--- config.mk ---
export PLATFORM = ihp-sg13g2
export DESIGN_NAME = tristate_bus_arbiter
export DESIGN_NICKNAME = d
export VERILOG_FILES = /design/src/rtl/tristate_bus_arbiter_pkg.sv /design/src/rtl/tristate_bus_arbiter_rr_pick.sv /design/src/rtl/tristate_bus_arbiter.sv
export SDC_FILE = /design/constraint.sdc
export NUM_CORES = 1
export LEC_CHECK = 0
export BUFFER_PORTS_ARGS = -buffer_cell sg13g2_buf_2
export CAP_MARGIN = 20
export CORE_AREA = 22 22 85 88
export DETAILED_ROUTE_END_ITERATION = 16
export DIE_AREA = 0 0 107 110
export HOLD_SLACK_MARGIN = 0.15
export PLACE_DENSITY_LB_ADDON = 0.3
export SLEW_MARGIN = 20
export SYNTH_ARGS = -nofsm -noshare
export SYNTH_HDL_FRONTEND = slang
export SYNTH_SLANG_ARGS = --single-unit
--- constraint.sdc ---
create_clock -name clk -period 1.35 [get_ports clk]
set_input_delay 0.2025 -clock clk [delete_from_list [all_inputs] [get_ports clk]]
set_output_delay 0.2025 -clock clk [all_outputs]
set_load 0.01 [all_outputs]
--- src/rtl/tristate_bus_arbiter_pkg.sv ---
// Shared encodings and width helpers for the tri-state bus arbiter.
package tristate_bus_pkg;

  typedef logic [1:0] state_t;

  localparam state_t ST_IDLE  = 2'd0;
  localparam state_t ST_GRANT = 2'd1;
  localparam state_t ST_TURN  = 2'd2;

  // Index/counter width that never collapses to zero bits.
  function automatic int idx_width(input int n);
    if (n <= 2) begin
      return 1;
    end else begin
      return $clog2(n);
    end
  endfunction

endpackage

--- src/rtl/tristate_bus_arbiter_rr_pick.sv ---
// Combinational round-robin picker: first set request at or after ptr,
// wrapping from N-1 back to 0.
module rr_pick #(
  parameter int N = 4,
  parameter int W = 2
) (
  input  logic [N-1:0] req,
  input  logic [W-1:0] ptr,
  output logic         valid,
  output logic [W-1:0] index
);

  function automatic logic [W-1:0] wrap_idx(input logic [W-1:0] base, input int offs);
    int s;
    s = int'(base) + offs;
    if (s >= N) begin
      s = s - N;
    end else begin
      s = s + 0;
    end
    return W'(s);
  endfunction

  // Scan from the farthest offset down so the closest hit to ptr is written last.
  always_comb begin
    valid = 1'b0;
    index = {W{1'b0}};
    for (int i = N - 1; i >= 0; i--) begin
      index = req[wrap_idx(ptr, i)] ? wrap_idx(ptr, i) : index;
      valid = valid | req[wrap_idx(ptr, i)];
    end
  end

endmodule

--- src/rtl/tristate_bus_arbiter.sv ---
// Round-robin owner arbiter for a shared tri-state net with an all-off turnaround
// gap between owners. Define TRISTATE_BUS_TIMEOUT_EN to preempt long holders.
module tristate_bus_arbiter
  import tristate_bus_pkg::*;
#(
  parameter int N_REQ      = 4,
  parameter int TURNAROUND = 1,
  parameter int MAX_HOLD   = 8
) (
  input  logic                     clk,
  input  logic                     rst,
  input  logic [N_REQ-1:0]         req,
  output logic [N_REQ-1:0]         grant,
  output logic [N_REQ-1:0]         outEnable,
  output logic [$clog2(N_REQ)-1:0] owner,
  output logic                     busy
);

  localparam int OW = $clog2(N_REQ);
  localparam int TW = idx_width(TURNAROUND);
  localparam logic [TW-1:0] TURN_LAST = TW'(TURNAROUND - 1);

  if (N_REQ < 2 || N_REQ > 16 || TURNAROUND < 1 || MAX_HOLD < 1) begin : g_bad_params
    $error("tristate_bus_arbiter: parameter out of range");
  end

  state_t           state;
  state_t           state_next;
  logic [OW-1:0]    owner_next;
  logic [OW-1:0]    rr_ptr;
  logic [OW-1:0]    rr_ptr_next;
  logic [TW-1:0]    turn_cnt;
  logic [TW-1:0]    turn_cnt_next;
  logic             pick_valid;
  logic [OW-1:0]    pick_index;
  logic [N_REQ-1:0] owner_mask;
  logic             owner_release;
  logic             leave_grant;
  logic [N_REQ-1:0] grant_next;
  logic             busy_next;

  function automatic logic [N_REQ-1:0] onehot(input logic [OW-1:0] i);
    logic [N_REQ-1:0] one;
    one = {{(N_REQ-1){1'b0}}, 1'b1};
    return one << i;
  endfunction

  function automatic logic [OW-1:0] ptr_after(input logic [OW-1:0] i);
    if (i == OW'(N_REQ - 1)) begin
      return {OW{1'b0}};
    end else begin
      return i + OW'(1);
    end
  endfunction

  rr_pick #(
    .N (N_REQ),
    .W (OW)
  ) u_rr_pick (
    .req   (req),
    .ptr   (rr_ptr),
    .valid (pick_valid),
    .index (pick_index)
  );

  assign owner_mask    = onehot(owner);
  assign owner_release = ~|(req & owner_mask);

`ifdef TRISTATE_BUS_TIMEOUT_EN
  localparam int HW = idx_width(MAX_HOLD + 1);
  localparam logic [HW-1:0] HOLD_MAX = HW'(MAX_HOLD);

  logic [HW-1:0] hold_cnt;
  logic [HW-1:0] hold_cnt_next;
  logic [HW-1:0] hold_sat;
  logic          others_pending;

  // Hold count after this GRANT cycle; reaching MAX_HOLD ends the 8th cycle, not the 9th.
  assign hold_sat       = (hold_cnt == HOLD_MAX) ? hold_cnt : hold_cnt + HW'(1);
  assign others_pending = |(req & ~owner_mask);
  assign leave_grant    = owner_release | ((hold_sat == HOLD_MAX) & others_pending);
`else
  assign leave_grant    = owner_release;
`endif

  // State register: FSM state, owner, round-robin pointer and counters.
  always_ff @(posedge clk or posedge rst) begin
    if (rst) begin
      state    <= ST_IDLE;
      owner    <= {OW{1'b0}};
      rr_ptr   <= {OW{1'b0}};
      turn_cnt <= {TW{1'b0}};
`ifdef TRISTATE_BUS_TIMEOUT_EN
      hold_cnt <= {HW{1'b0}};
`endif
    end else begin
      state    <= state_next;
      owner    <= owner_next;
      rr_ptr   <= rr_ptr_next;
      turn_cnt <= turn_cnt_next;
`ifdef TRISTATE_BUS_TIMEOUT_EN
      hold_cnt <= hold_cnt_next;
`endif
    end
  end

  // Next-state logic: a new owner is only ever picked from IDLE or the last TURN cycle.
  always_comb begin
    state_next    = state;
    owner_next    = owner;
    rr_ptr_next   = rr_ptr;
    turn_cnt_next = turn_cnt;
`ifdef TRISTATE_BUS_TIMEOUT_EN
    hold_cnt_next = hold_cnt;
`endif
    case (state)
      ST_IDLE: begin
        if (pick_valid) begin
          state_next = ST_GRANT;
          owner_next = pick_index;
`ifdef TRISTATE_BUS_TIMEOUT_EN
          hold_cnt_next = {HW{1'b0}};
`endif
        end else begin
          state_next = ST_IDLE;
        end
      end
      ST_GRANT: begin
`ifdef TRISTATE_BUS_TIMEOUT_EN
        hold_cnt_next = hold_sat;
`endif
        if (leave_grant) begin
          state_next    = ST_TURN;
          rr_ptr_next   = ptr_after(owner);
          turn_cnt_next = {TW{1'b0}};
        end else begin
          state_next = ST_GRANT;
        end
      end
      ST_TURN: begin
        if (turn_cnt == TURN_LAST) begin
          if (pick_valid) begin
            state_next = ST_GRANT;
            owner_next = pick_index;
`ifdef TRISTATE_BUS_TIMEOUT_EN
            hold_cnt_next = {HW{1'b0}};
`endif
          end else begin
            state_next = ST_IDLE;
          end
        end else begin
          turn_cnt_next = turn_cnt + TW'(1);
        end
      end
      default: begin
        state_next = ST_IDLE;
      end
    endcase
  end

  // Output decode from the next state so the registered outputs track the state register.
  always_comb begin
    grant_next = {N_REQ{1'b0}};
    busy_next  = 1'b0;
    if (state_next == ST_GRANT) begin
      grant_next = onehot(owner_next);
      busy_next  = 1'b1;
    end else if (state_next == ST_TURN) begin
      busy_next = 1'b1;
    end else begin
      busy_next = 1'b0;
    end
  end

  // Output flops; reset turns every buffer off immediately so the net floats.
  always_ff @(posedge clk or posedge rst) begin
    if (rst) begin
      grant     <= {N_REQ{1'b0}};
      outEnable <= {N_REQ{1'b0}};
      busy      <= 1'b0;
    end else begin
      grant     <= grant_next;
      outEnable <= grant_next;
      busy      <= busy_next;
    end
  end

endmodule

==> results of run 1 <==
==> metrics by stage <==
step / hold WS (ps) / utilization, %
6_report: 307 / 27.6
5_1_grt: 328 / 27.6
4_1_cts: 311 / 27.6
3_5_place_dp: 315 / 26.8
3_3_place_gp: 314 / 26.8
2_1_floorplan: 295 / -
==> layout make-up <==
class / instances / area, sq um / area share [%]
repair buffers: 18 / 160 / 14.3
clock inverters: 1 / 5.44 / 0.488
inverters: 2 / 10.9 / 0.976
clock buffers: 3 / 27.2 / 2.44
multi-input cells: 36 / 374 / 33.5
flip-flops and latches: 11 / 539 / 48.3
==> registers in the layout, summed over array words and instances (netlist names) <==
name and cells:
busy 1, owner 2, outEnable 4, state 2, rr_ptr 2
==> cell families (layout without fill, tap and decap cells) <==
family | after synthesis | in the layout | synth area share [%]
xor+xnor | 1 | 1 | 1.50
mux | 1 | 1 | 3.94
simple gates | 24 | 24 | 23.8
compound gates | 10 | 10 | 9.38
flops | 11 | 11 | 55.7
buf+inv | 7 | 24 | 5.63
==> routing by layer <==
layer   up-vias  part of all wire [%]
Metal4        0                   1.4
Metal3        6                    42
Metal2      179                    57
Metal5        -                     0
Metal1      222                     -
==> power by group <==
group | switching [mW] | total (mW) | internal (mW)
Combinational | 0.192 | 0.406 | 0.213
Clock | 0.0640 | 0.111 | 0.0465
Sequential | 0.0712 | 0.698 | 0.627
==> worst reg2reg max path: stages, from the launching register on <==
cell and delay (ps):
dfrbpq_1 250, mux4_1 240, nand3b_1 90, o21ai_1 80, nor2b_2 150, nor2b_1 100
==> worst min-delay path by stage <==
stage | slack [ps] | end | depth (start not counted)
3_5_place_dp | 310 | busy$_DFF_PP0_ | 1
4_1_cts | 310 | busy$_DFF_PP0_ | 3
6_report | 310 | busy$_DFF_PP0_ | 3
2_1_floorplan | 300 | rr_ptr[0]$_DFFE_PP0P_ | 2
5_1_grt | 330 | busy$_DFF_PP0_ | 3
3_3_place_gp | 310 | busy$_DFF_PP0_ | 1
==> cell usage in the layout, fill, tap and decap left out <==
master,synthesis,final
a21oi_1,4,4
and2_1,2,2
buf_1,4,2
buf_2,0,19
dfrbpq_1,11,11
inv_1,2,3
mux4_1,1,1
nand2_1,1,1
nand2b_1,5,5
nand3_1,1,1
nand3b_1,1,1
nand4_1,2,2
nor2_1,5,5
nor2b_1,3,3
nor2b_2,1,1
nor4_2,1,1
o21ai_1,6,6
or2_1,2,2
xnor2_1,1,1
==> flow_metrics.env, run 1 <==
export IMPL_run_status="finished clean"
export IMPL_placedInstanceArea_sq_um=1080
export IMPL_critical_path_buffers_and_inverters=0
export IMPL_placed_cells_incl_taps=67
export IMPL_cts_repair_timing_setup_buffer_count=0
export IMPL_die_x_microns=107
export IMPL_drt_iter0_markers=16
export IMPL_clk_transition_reported_paths_ps=60
export IMPL_drv_fanout=0
export IMPL_endpoint="outEnable[0]$_DFF_PP0_"
export IMPL_post_cts_resized_instances=0
export IMPL_grt_pass1_vias=436
export IMPL_global_route_usage_total_pct=2.17
export IMPL_start_util_pct=23.9
export IMPL_synth_top_cell_by_area="dfrbpq_1"
export IMPL_synth_cell_type_count=19
export IMPL_avgRoutedWirePerCell_microns=24.7
export IMPL_hpwl_after_detailed_placement_microns=1430
export IMPL_place_gp_congestion=0.471
export IMPL_placeableCoreArea_sq_um=4040
export IMPL_antenna_cells=0
export IMPL_grtUsagemetal4_pct=0
export IMPL_fin_skew_ps=1.18
export IMPL_final_area_sq_um=1120
export IMPL_period_needed_ps=1030
export IMPL_cell_types_occupying_the_most_area_after_synthesis="dfrbpq_1 (56%), o21ai_1 (5.6%), nand2b_1 (4.7%)"
export IMPL_postSynthCellCount=54
export IMPL_post_synth_top_cells="dfrbpq_1 (11), o21ai_1 (6), nand2b_1 (5), nor2_1 (5)"
export IMPL_gr_max_usage_layer="Metal2"
export IMPL_timing_rr_end="outEnable[0]$_DFF_PP0_"
export IMPL_max_freq_mhz=974
export IMPL_worst_path_cell_with_the_longest_stage_delay="dfrbpq_1"
export IMPL_detail_route_vias_per_cell=5.73
export IMPL_total_congestion_overflow=0
export IMPL_worst_ir_drop_vdd_mv=4.46
export IMPL_setup_repair_after_global_routing_missed_its_margin="false"
export IMPL_power_density_nw_per_um2=1090
export IMPL_dpl_worst_slack_ps=323
export IMPL_min_from="req[3]"
export IMPL_clk_insertion_delay_late_ps=160
export IMPL_r2r_setup_slack_ps=320
export IMPL_placement_io_buffers=16
export IMPL_taps=0
export IMPL_design_portCount=17
export IMPL_worst_path_max_fanout=5
export IMPL_reg2reg_from="owner[0]$_DFF_PP0_"
export IMPL_setup_tns_ps=0
export IMPL_fraction_of_final_layout_cells_sized_beyond_drive_strength_1_pct=29.6
export IMPL_final_period_utilization_pct=76.0
export IMPL_worst_endpoint_required_ps=1390
export IMPL_post_synth_top_count_cell="dfrbpq_1"
export IMPL_synth_seq_area_share_pct=55.7
export IMPL_grt_first_pass_wirelength_microns=2750
export IMPL_setup_violations_final=0
export IMPL_critical_path_max_stage_delay_ps=250
export IMPL_pins_over_their_slew_limit=0
export IMPL_area_growth_syn_to_layout_pct=15.4
export IMPL_die_height_microns=110
export IMPL_cts_tree="built"
export IMPL_htree_levels=1
export IMPL_sum_of_routed_wire_length_over_all_layers_microns=1750
export IMPL_grt_start_max_net_pins=8
export IMPL_startpoint_type_of_the_worst_setup_path="flop"
export IMPL_worstPathArrival_ps=1070
export IMPL_netlist_area_leader_share_pct=55.7
export IMPL_hold_viol=0
export IMPL_dominantRegCellSynth="dfrbpq_1"
export IMPL_final_setup_worst_slack_ps=324
export IMPL_tritonroute_pass_1_iters=4
export IMPL_final_instance_count_excl_fill=71
export IMPL_cts_path_max_buffers=2
export IMPL_numCtsBuffers=3
export IMPL_setup_worst_path_end_class="flop"
export IMPL_setup_worst_path_class="reg2reg"
export IMPL_timing_critical_path_from="owner[0]$_DFF_PP0_"
export IMPL_drc_errors=0
export IMPL_fin_nets=78
export IMPL_max_cap_violations=0
export IMPL_power_static_leakage_nw=185
export IMPL_metal3RoutedLength_microns=730
export IMPL_path_depth=5
export IMPL_synth_warning_count=1
export IMPL_row_count=17
export IMPL_timing_worst_slew_pin_value_ps=214
export IMPL_cts_sink_count=11
export IMPL_cell_family_with_most_cp_delay="simple AND/OR/NAND/NOR gates"
export IMPL_synth_net_count=60
export IMPL_post_synth_instance_area_sq_um=967
export IMPL_use_metal2_pct=5.80
export IMPL_metal4RoutedLength_microns=24
export IMPL_antenna_left=0
export IMPL_ys_ff_latch=11
export IMPL_grt_util_metal3_pct=3.18
export IMPL_class_of_the_tightest_hold_or_removal_check="in2reg"
export IMPL_clock_tree_root_cell="buf_2"
export IMPL_grt_antenna_before_repair=0
export IMPL_crit_path_cell_chain="mux4_1 > nand3b_1 > o21ai_1 > nor2b_2 > nor2b_1"
export IMPL_die_area_sq_um=11800
export IMPL_reg2regPathDepth=5
export IMPL_layout_filler_cells=287
export IMPL_postCtsHoldBufs=0
export IMPL_syn_area_per_cell_sq_um=17.9
export IMPL_via_count=407
export IMPL_finalPower_mw=1.21
export IMPL_wirelength_metal2_microns=997
export IMPL_slew_limit_headroom_pct=91.5
(Power assumes the default switching activity.)
==> run 2, diff against run 1 <==
- clock period: 1.35 -> 1.1 ns (I/O delays scaled with it)
==> flow_metrics.env, run 2 (synthesized netlist as in run 1, its figures left out) <==
export IMPL_run_status="finished clean"
export IMPL_total_congestion_overflow=0
export IMPL_timing_rr_end="outEnable[0]$_DFF_PP0_"
export IMPL_power_share_clock_pct=9.0
export IMPL_power_density_nw_per_um2=1340
export IMPL_cts_tree="built"
export IMPL_setup_tns_ps=0
export IMPL_utilization_pct=27.7
export IMPL_multiInputGateArea_sq_um=374
export IMPL_via_count=405
export IMPL_worst_ir_drop_vdd_mv=2.40
export IMPL_placement_io_buffers=16
export IMPL_internal_power_mw=1.09
export IMPL_reg2reg_from="owner[0]$_DFF_PP0_"
export IMPL_grt_start_max_net_pins=9
export IMPL_setup_repair_after_global_routing_missed_its_margin="false"
export IMPL_final_period_utilization_pct=90.9
export IMPL_grt_pass1_vias=401
export IMPL_drv_fanout=0
export IMPL_clk_transition_reported_paths_ps=60
export IMPL_postCtsHoldBufs=0
export IMPL_period_needed_ps=1000
export IMPL_reg2regPathDepth=5
export IMPL_combPwrFrac_pct=33.4
export IMPL_global_route_usage_total_pct=2.27
export IMPL_grt_first_pass_wirelength_microns=2760
export IMPL_placeableCoreArea_sq_um=4040
export IMPL_cts_repair_timing_setup_buffer_count=0
export IMPL_setup_worst_path_class="reg2reg"
export IMPL_sum_of_routed_wire_length_over_all_layers_microns=1780
export IMPL_max_ffs_per_register=4
export IMPL_hold_viol=0
export IMPL_fin_skew_ps=3.68
export IMPL_grt_util_metal3_pct=3.22
export IMPL_fraction_of_final_layout_cells_sized_beyond_drive_strength_1_pct=32.4
export IMPL_die_height_microns=110
export IMPL_die_x_microns=107
export IMPL_detail_route_vias_per_cell=5.70
export IMPL_clk_insertion_delay_late_ps=160
export IMPL_cts_sink_count=11
export IMPL_area_growth_syn_to_layout_pct=15.8
export IMPL_worstPathArrival_ps=1040
export IMPL_largest_register="outEnable"
export IMPL_slew_limit_headroom_pct=91.9
export IMPL_commonest_cells_after_routing_fill_and_taps_aside="buf_2 (20), dfrbpq_1 (10), o21ai_1 (6), nand2b_1 (5), nor2_1 (5)"
export IMPL_power_static_leakage_nw=187
export IMPL_layout_commonest_cell="buf_2"
export IMPL_antenna_left=0
export IMPL_grt_antenna_before_repair=0
export IMPL_place_gp_congestion=0.471
export IMPL_drt_iter0_markers=28
export IMPL_antenna_cells=0
export IMPL_endpoint="outEnable[0]$_DFF_PP0_"
export IMPL_max_cap_violations=0
export IMPL_clock_tree_root_cell="buf_2"
export IMPL_p_seq_share_pct=57.6
export IMPL_timing_critical_path_from="owner[0]$_DFF_PP0_"
export IMPL_gr_max_usage_layer="Metal2"
export IMPL_max_freq_mhz=1000
export IMPL_r2r_setup_slack_ps=100
export IMPL_p_sw_share_pct=27.1
export IMPL_cts_path_max_buffers=2
export IMPL_switching_pwr_uw=407
export IMPL_numCtsBuffers=3
export IMPL_startpoint_type_of_the_worst_setup_path="flop"
export IMPL_design_portCount=17
export IMPL_worst_path_max_fanout=5
export IMPL_setup_violations_final=0
export IMPL_grtUsagemetal4_pct=0
export IMPL_htree_levels=1
export IMPL_worst_endpoint_required_ps=1140
export IMPL_die_area_sq_um=11800
export IMPL_taps=0
export IMPL_pins_over_their_slew_limit=0
export IMPL_use_metal2_pct=6.21
export IMPL_final_seq_area_sq_um=541
export IMPL_fin_nets=78
export IMPL_drc_errors=0
export IMPL_start_util_pct=23.9
export IMPL_avgRoutedWirePerCell_microns=25.1
export IMPL_tritonroute_pass_1_iters=3
export IMPL_layout_filler_cells=277
export IMPL_timing_worst_slew_pin_value_ps=203
export IMPL_row_count=17
export IMPL_class_of_the_tightest_hold_or_removal_check="in2async"
export IMPL_setup_worst_path_end_class="flop"
run 2: power groups by stage:
stage | Sequential (mW) | Clock, mW | Combinational [mW]
after global routing | 0.880 | 0.159 | 0.559
after detailed placement | 0.870 | 0 | 0.505
after floorplan | 0.857 | 0 | 0.348
after global placement | 0.869 | 0 | 0.501
after CTS | 0.863 | 0.142 | 0.507
final | 0.863 | 0.135 | 0.501
run 2: layout make-up:
type | count | area share, %
sequential | 11 | 48.3
timing repair buffer | 18 | 14.4
multi-input combinational | 36 | 33.4
clock inverter | 1 | 0.486
clock buffer | 3 | 2.43
inverter | 2 | 0.972
run 2: metal layers:
| layer | vias up | routed length, microns |
|---|---|---|
| Metal5 | - | 0 |
| Metal4 | 0 | 7 |
| Metal1 | 221 | - |
| Metal2 | 182 | 1030 |
| Metal3 | 2 | 748 |
run 2: worst min-delay path by stage:
stage                                startpoint                    end  slack, ps  cells after the start
after floorplan           rr_ptr[0]$_DFFE_PP0P_  rr_ptr[0]$_DFFE_PP0P_        300                      2
after global placement    rr_ptr[0]$_DFFE_PP0P_  rr_ptr[0]$_DFFE_PP0P_        320                      2
after detailed placement     state[0]$_DFF_PP0_         busy$_DFF_PP0_        320                      1
after CTS                                   rst  rr_ptr[0]$_DFFE_PP0P_        260                      2
after global routing                        rst     owner[0]$_DFF_PP0_        250                      2
final                                       rst     owner[0]$_DFF_PP0_        260                      2
run 2: what timing repair did:
action	CTS	global route
hold endpoints to repair	0	0
gates resized for setup	0	1
endpoints found under the setup margin	0	2
run 2: through the flow:
step                worst slack (ps)  total power, mW  cell area [sq um]  hold WS, ps  instances
floorplan                        173             1.21                967          295         54
global placement                98.6             1.37               1090          325         67
detailed placement              99.1             1.38               1090          321         67
finish                           100             1.50               1120          262         71
CTS                             61.8             1.51               1120          257         71
global route                    20.0             1.60               1120          253         71
run 2: worst max-delay path, stage by stage (launching register included):
cell,delay (ps)
dfrbpq_2,230
mux4_1,220
nand3b_1,80
o21ai_1,90
nor2b_2,160
nor2b_1,100
==> run 3, diff against run 2 <==
- clock period: 1.1 -> 0.81 ns (I/O delays scaled with it)
==> flow_metrics.env, run 3 (synthesized netlist as in run 1, its figures left out) <==
export IMPL_clk_transition_reported_paths_ps=70
export IMPL_setup_violations_final=8
export IMPL_setup_repair_after_global_routing_missed_its_margin="true"
export IMPL_cts_tree="built"
export IMPL_drt_iter0_markers=20
export IMPL_largest_register="outEnable"
export IMPL_design_portCount=17
export IMPL_start_util_pct=23.9
export IMPL_tritonroute_pass_1_iters=4
export IMPL_finalPower_mw=2.26
export IMPL_power_share_clock_pct=8.4
export IMPL_fraction_of_final_layout_cells_sized_beyond_drive_strength_1_pct=36.4
export IMPL_clock_tree_root_cell="buf_2"
export IMPL_worstPathArrival_ps=970
export IMPL_total_congestion_overflow=0
export IMPL_cts_sink_count=11
export IMPL_via_count=458
export IMPL_placeableCoreArea_sq_um=4040
export IMPL_layout_commonest_cell="buf_2"
export IMPL_combPwrFrac_pct=41.0
export IMPL_worst_path_cell_with_the_longest_stage_delay="dfrbpq_2"
export IMPL_timing_worst_slew_pin_value_ps=194
export IMPL_sum_of_routed_wire_length_over_all_layers_microns=1930
export IMPL_row_count=17
export IMPL_clk_insertion_delay_late_ps=170
export IMPL_grt_pass1_vias=476
export IMPL_final_seq_area_sq_um=544
export IMPL_cts_path_max_buffers=2
export IMPL_setup_worst_path_end_class="flop"
export IMPL_metal3RoutedLength_microns=845
export IMPL_numCtsBuffers=3
export IMPL_avgRoutedWirePerCell_microns=21.9
export IMPL_detail_route_vias_per_cell=5.20
export IMPL_max_freq_mhz=1090
export IMPL_worst_hold_slack_ps=234
export IMPL_critical_path_max_stage_delay_ps=200
export IMPL_p_sw_share_pct=27.1
export IMPL_setup_tns_ps=-595
export IMPL_global_route_usage_total_pct=2.44
export IMPL_layout_filler_cells=282
export IMPL_period_needed_ps=919
export IMPL_grtUsagemetal4_pct=0
export IMPL_hold_viol=0
export IMPL_grt_start_max_net_pins=9
export IMPL_max_ffs_per_register=4
export IMPL_commonest_cells_after_routing_fill_and_taps_aside="buf_2 (22), buf_1 (14), dfrbpq_1 (8), o21ai_1 (6), nand2b_1 (5)"
export IMPL_critical_path_buffers_and_inverters=0
export IMPL_worst_endpoint_required_ps=860
export IMPL_multiInputGateArea_sq_um=386
export IMPL_switching_pwr_uw=613
export IMPL_die_height_microns=110
export IMPL_r2r_setup_slack_ps=-110
export IMPL_placement_io_buffers=16
export IMPL_area_growth_syn_to_layout_pct=34.0
export IMPL_antenna_left=0
export IMPL_setup_worst_path_class="reg2reg"
export IMPL_fin_nets=95
export IMPL_taps=0
export IMPL_metal4RoutedLength_microns=18
export IMPL_die_area_sq_um=11800
export IMPL_run_status="complete, but fails checks"
export IMPL_power_density_nw_per_um2=1750
export IMPL_pins_over_their_slew_limit=0
export IMPL_drc_errors=0
export IMPL_startpoint_type_of_the_worst_setup_path="flop"
export IMPL_antenna_cells=0
export IMPL_internal_power_mw=1.65
export IMPL_crit_path_cell_chain="mux4_1 > nand3b_1 > o21ai_1 > nor2b_2 > nor2b_1"
export IMPL_htree_levels=1
export IMPL_cell_family_with_most_cp_delay="simple AND/OR/NAND/NOR gates"
export IMPL_power_static_leakage_nw=177
export IMPL_grt_first_pass_wirelength_microns=3010
export IMPL_class_of_the_tightest_hold_or_removal_check="in2async"
export IMPL_p_seq_share_pct=50.6
export IMPL_max_cap_violations=0
export IMPL_failed_checks="negative setup slack"
export IMPL_worst_ir_drop_vdd_mv=5.95
export IMPL_use_metal2_pct=6.17
export IMPL_slew_limit_headroom_pct=92.3
export IMPL_final_setup_worst_slack_ps=-109
export IMPL_postCtsHoldBufs=0
export IMPL_place_gp_congestion=0.475
export IMPL_grt_util_metal3_pct=3.82
export IMPL_final_period_utilization_pct=113
export IMPL_drv_fanout=0
export IMPL_grt_antenna_before_repair=0
export IMPL_dpl_worst_slack_ps=-101
export IMPL_worst_path_max_fanout=2
export IMPL_die_x_microns=107
export IMPL_gr_max_usage_layer="Metal2"
export IMPL_wirelength_metal2_microns=1060
export IMPL_fin_skew_ps=5.09
run 3: changes by cell type in the layout (fill, tap and decap cells not counted):
cell	change
nor2_2	+2
a21oi_2	+1
buf_8	+2
nor2_1	-2
buf_1	+13
dfrbpq_1	-2
a21oi_1	-1
dfrbpq_2	+2
buf_2	+2
run 3: final cells by class:
type / instances / share of cell area, %
flip-flops and latches: 11 / 42.0
multi-input cells: 36 / 29.8
repair buffers: 35 / 24.8
clock buffers: 3 / 2.10
inverters: 2 / 0.840
clock inverters: 1 / 0.420
run 3: per-stage QoR:
step                cell area (sq um)  instances  util [%]
floorplan                         969         54         -
global placement                 1240         83      30.6
detailed placement               1240         83      30.6
CTS                              1280         88      31.7
global route                     1300         88      32.1
finish                           1300         88      32.1
run 3: worst register-to-register path: stages, from the launching register on:
cell,delay (ps)
dfrbpq_2,200
mux4_1,200
nand3b_1,90
o21ai_1,70
nor2b_2,140
nor2b_1,100
run 3: power groups by stage:
stage | logic, mW | clock network [mW] | registers (mW)
final | 0.927 | 0.190 | 1.14
after global routing | 1.03 | 0.226 | 1.15
after CTS | 0.908 | 0.205 | 1.14
after detailed placement | 0.880 | 0 | 1.15
after global placement | 0.879 | 0 | 1.15
after floorplan | 0.472 | 0 | 1.17
run 3: timing repair:
item | in CTS | in global routing
pin swaps | 2 | 3
hold endpoints to repair | 0 | 0
setup buffers | 1 | 0
setup endpoints to repair | 8 | 9
gates resized for setup | 1 | 5
run 3: path summary, 6_finish.rpt:
check / start / endpoint / depth (start not counted)
setup / recovery: owner[0]$_DFF_PP0_ / outEnable[0]$_DFF_PP0_ / 5
hold / removal: rst / owner[0]$_DFF_PP0_ / 2
setup reg to reg: owner[0]$_DFF_PP0_ / outEnable[0]$_DFF_PP0_ / 5
hold reg to reg: state[1]$_DFF_PP0_ / state[1]$_DFF_PP0_ / 2
max in group asynchronous: rst / outEnable[3]$_DFF_PP0_ / 3
min in group clk: req[3] / busy$_DFF_PP0_ / 4
run 3: metal layers:
layer	vias up	part of all wire [%]
Metal1	258	-
Metal2	196	55
Metal3	4	44
Metal4	0	0.94
Metal5	-	0
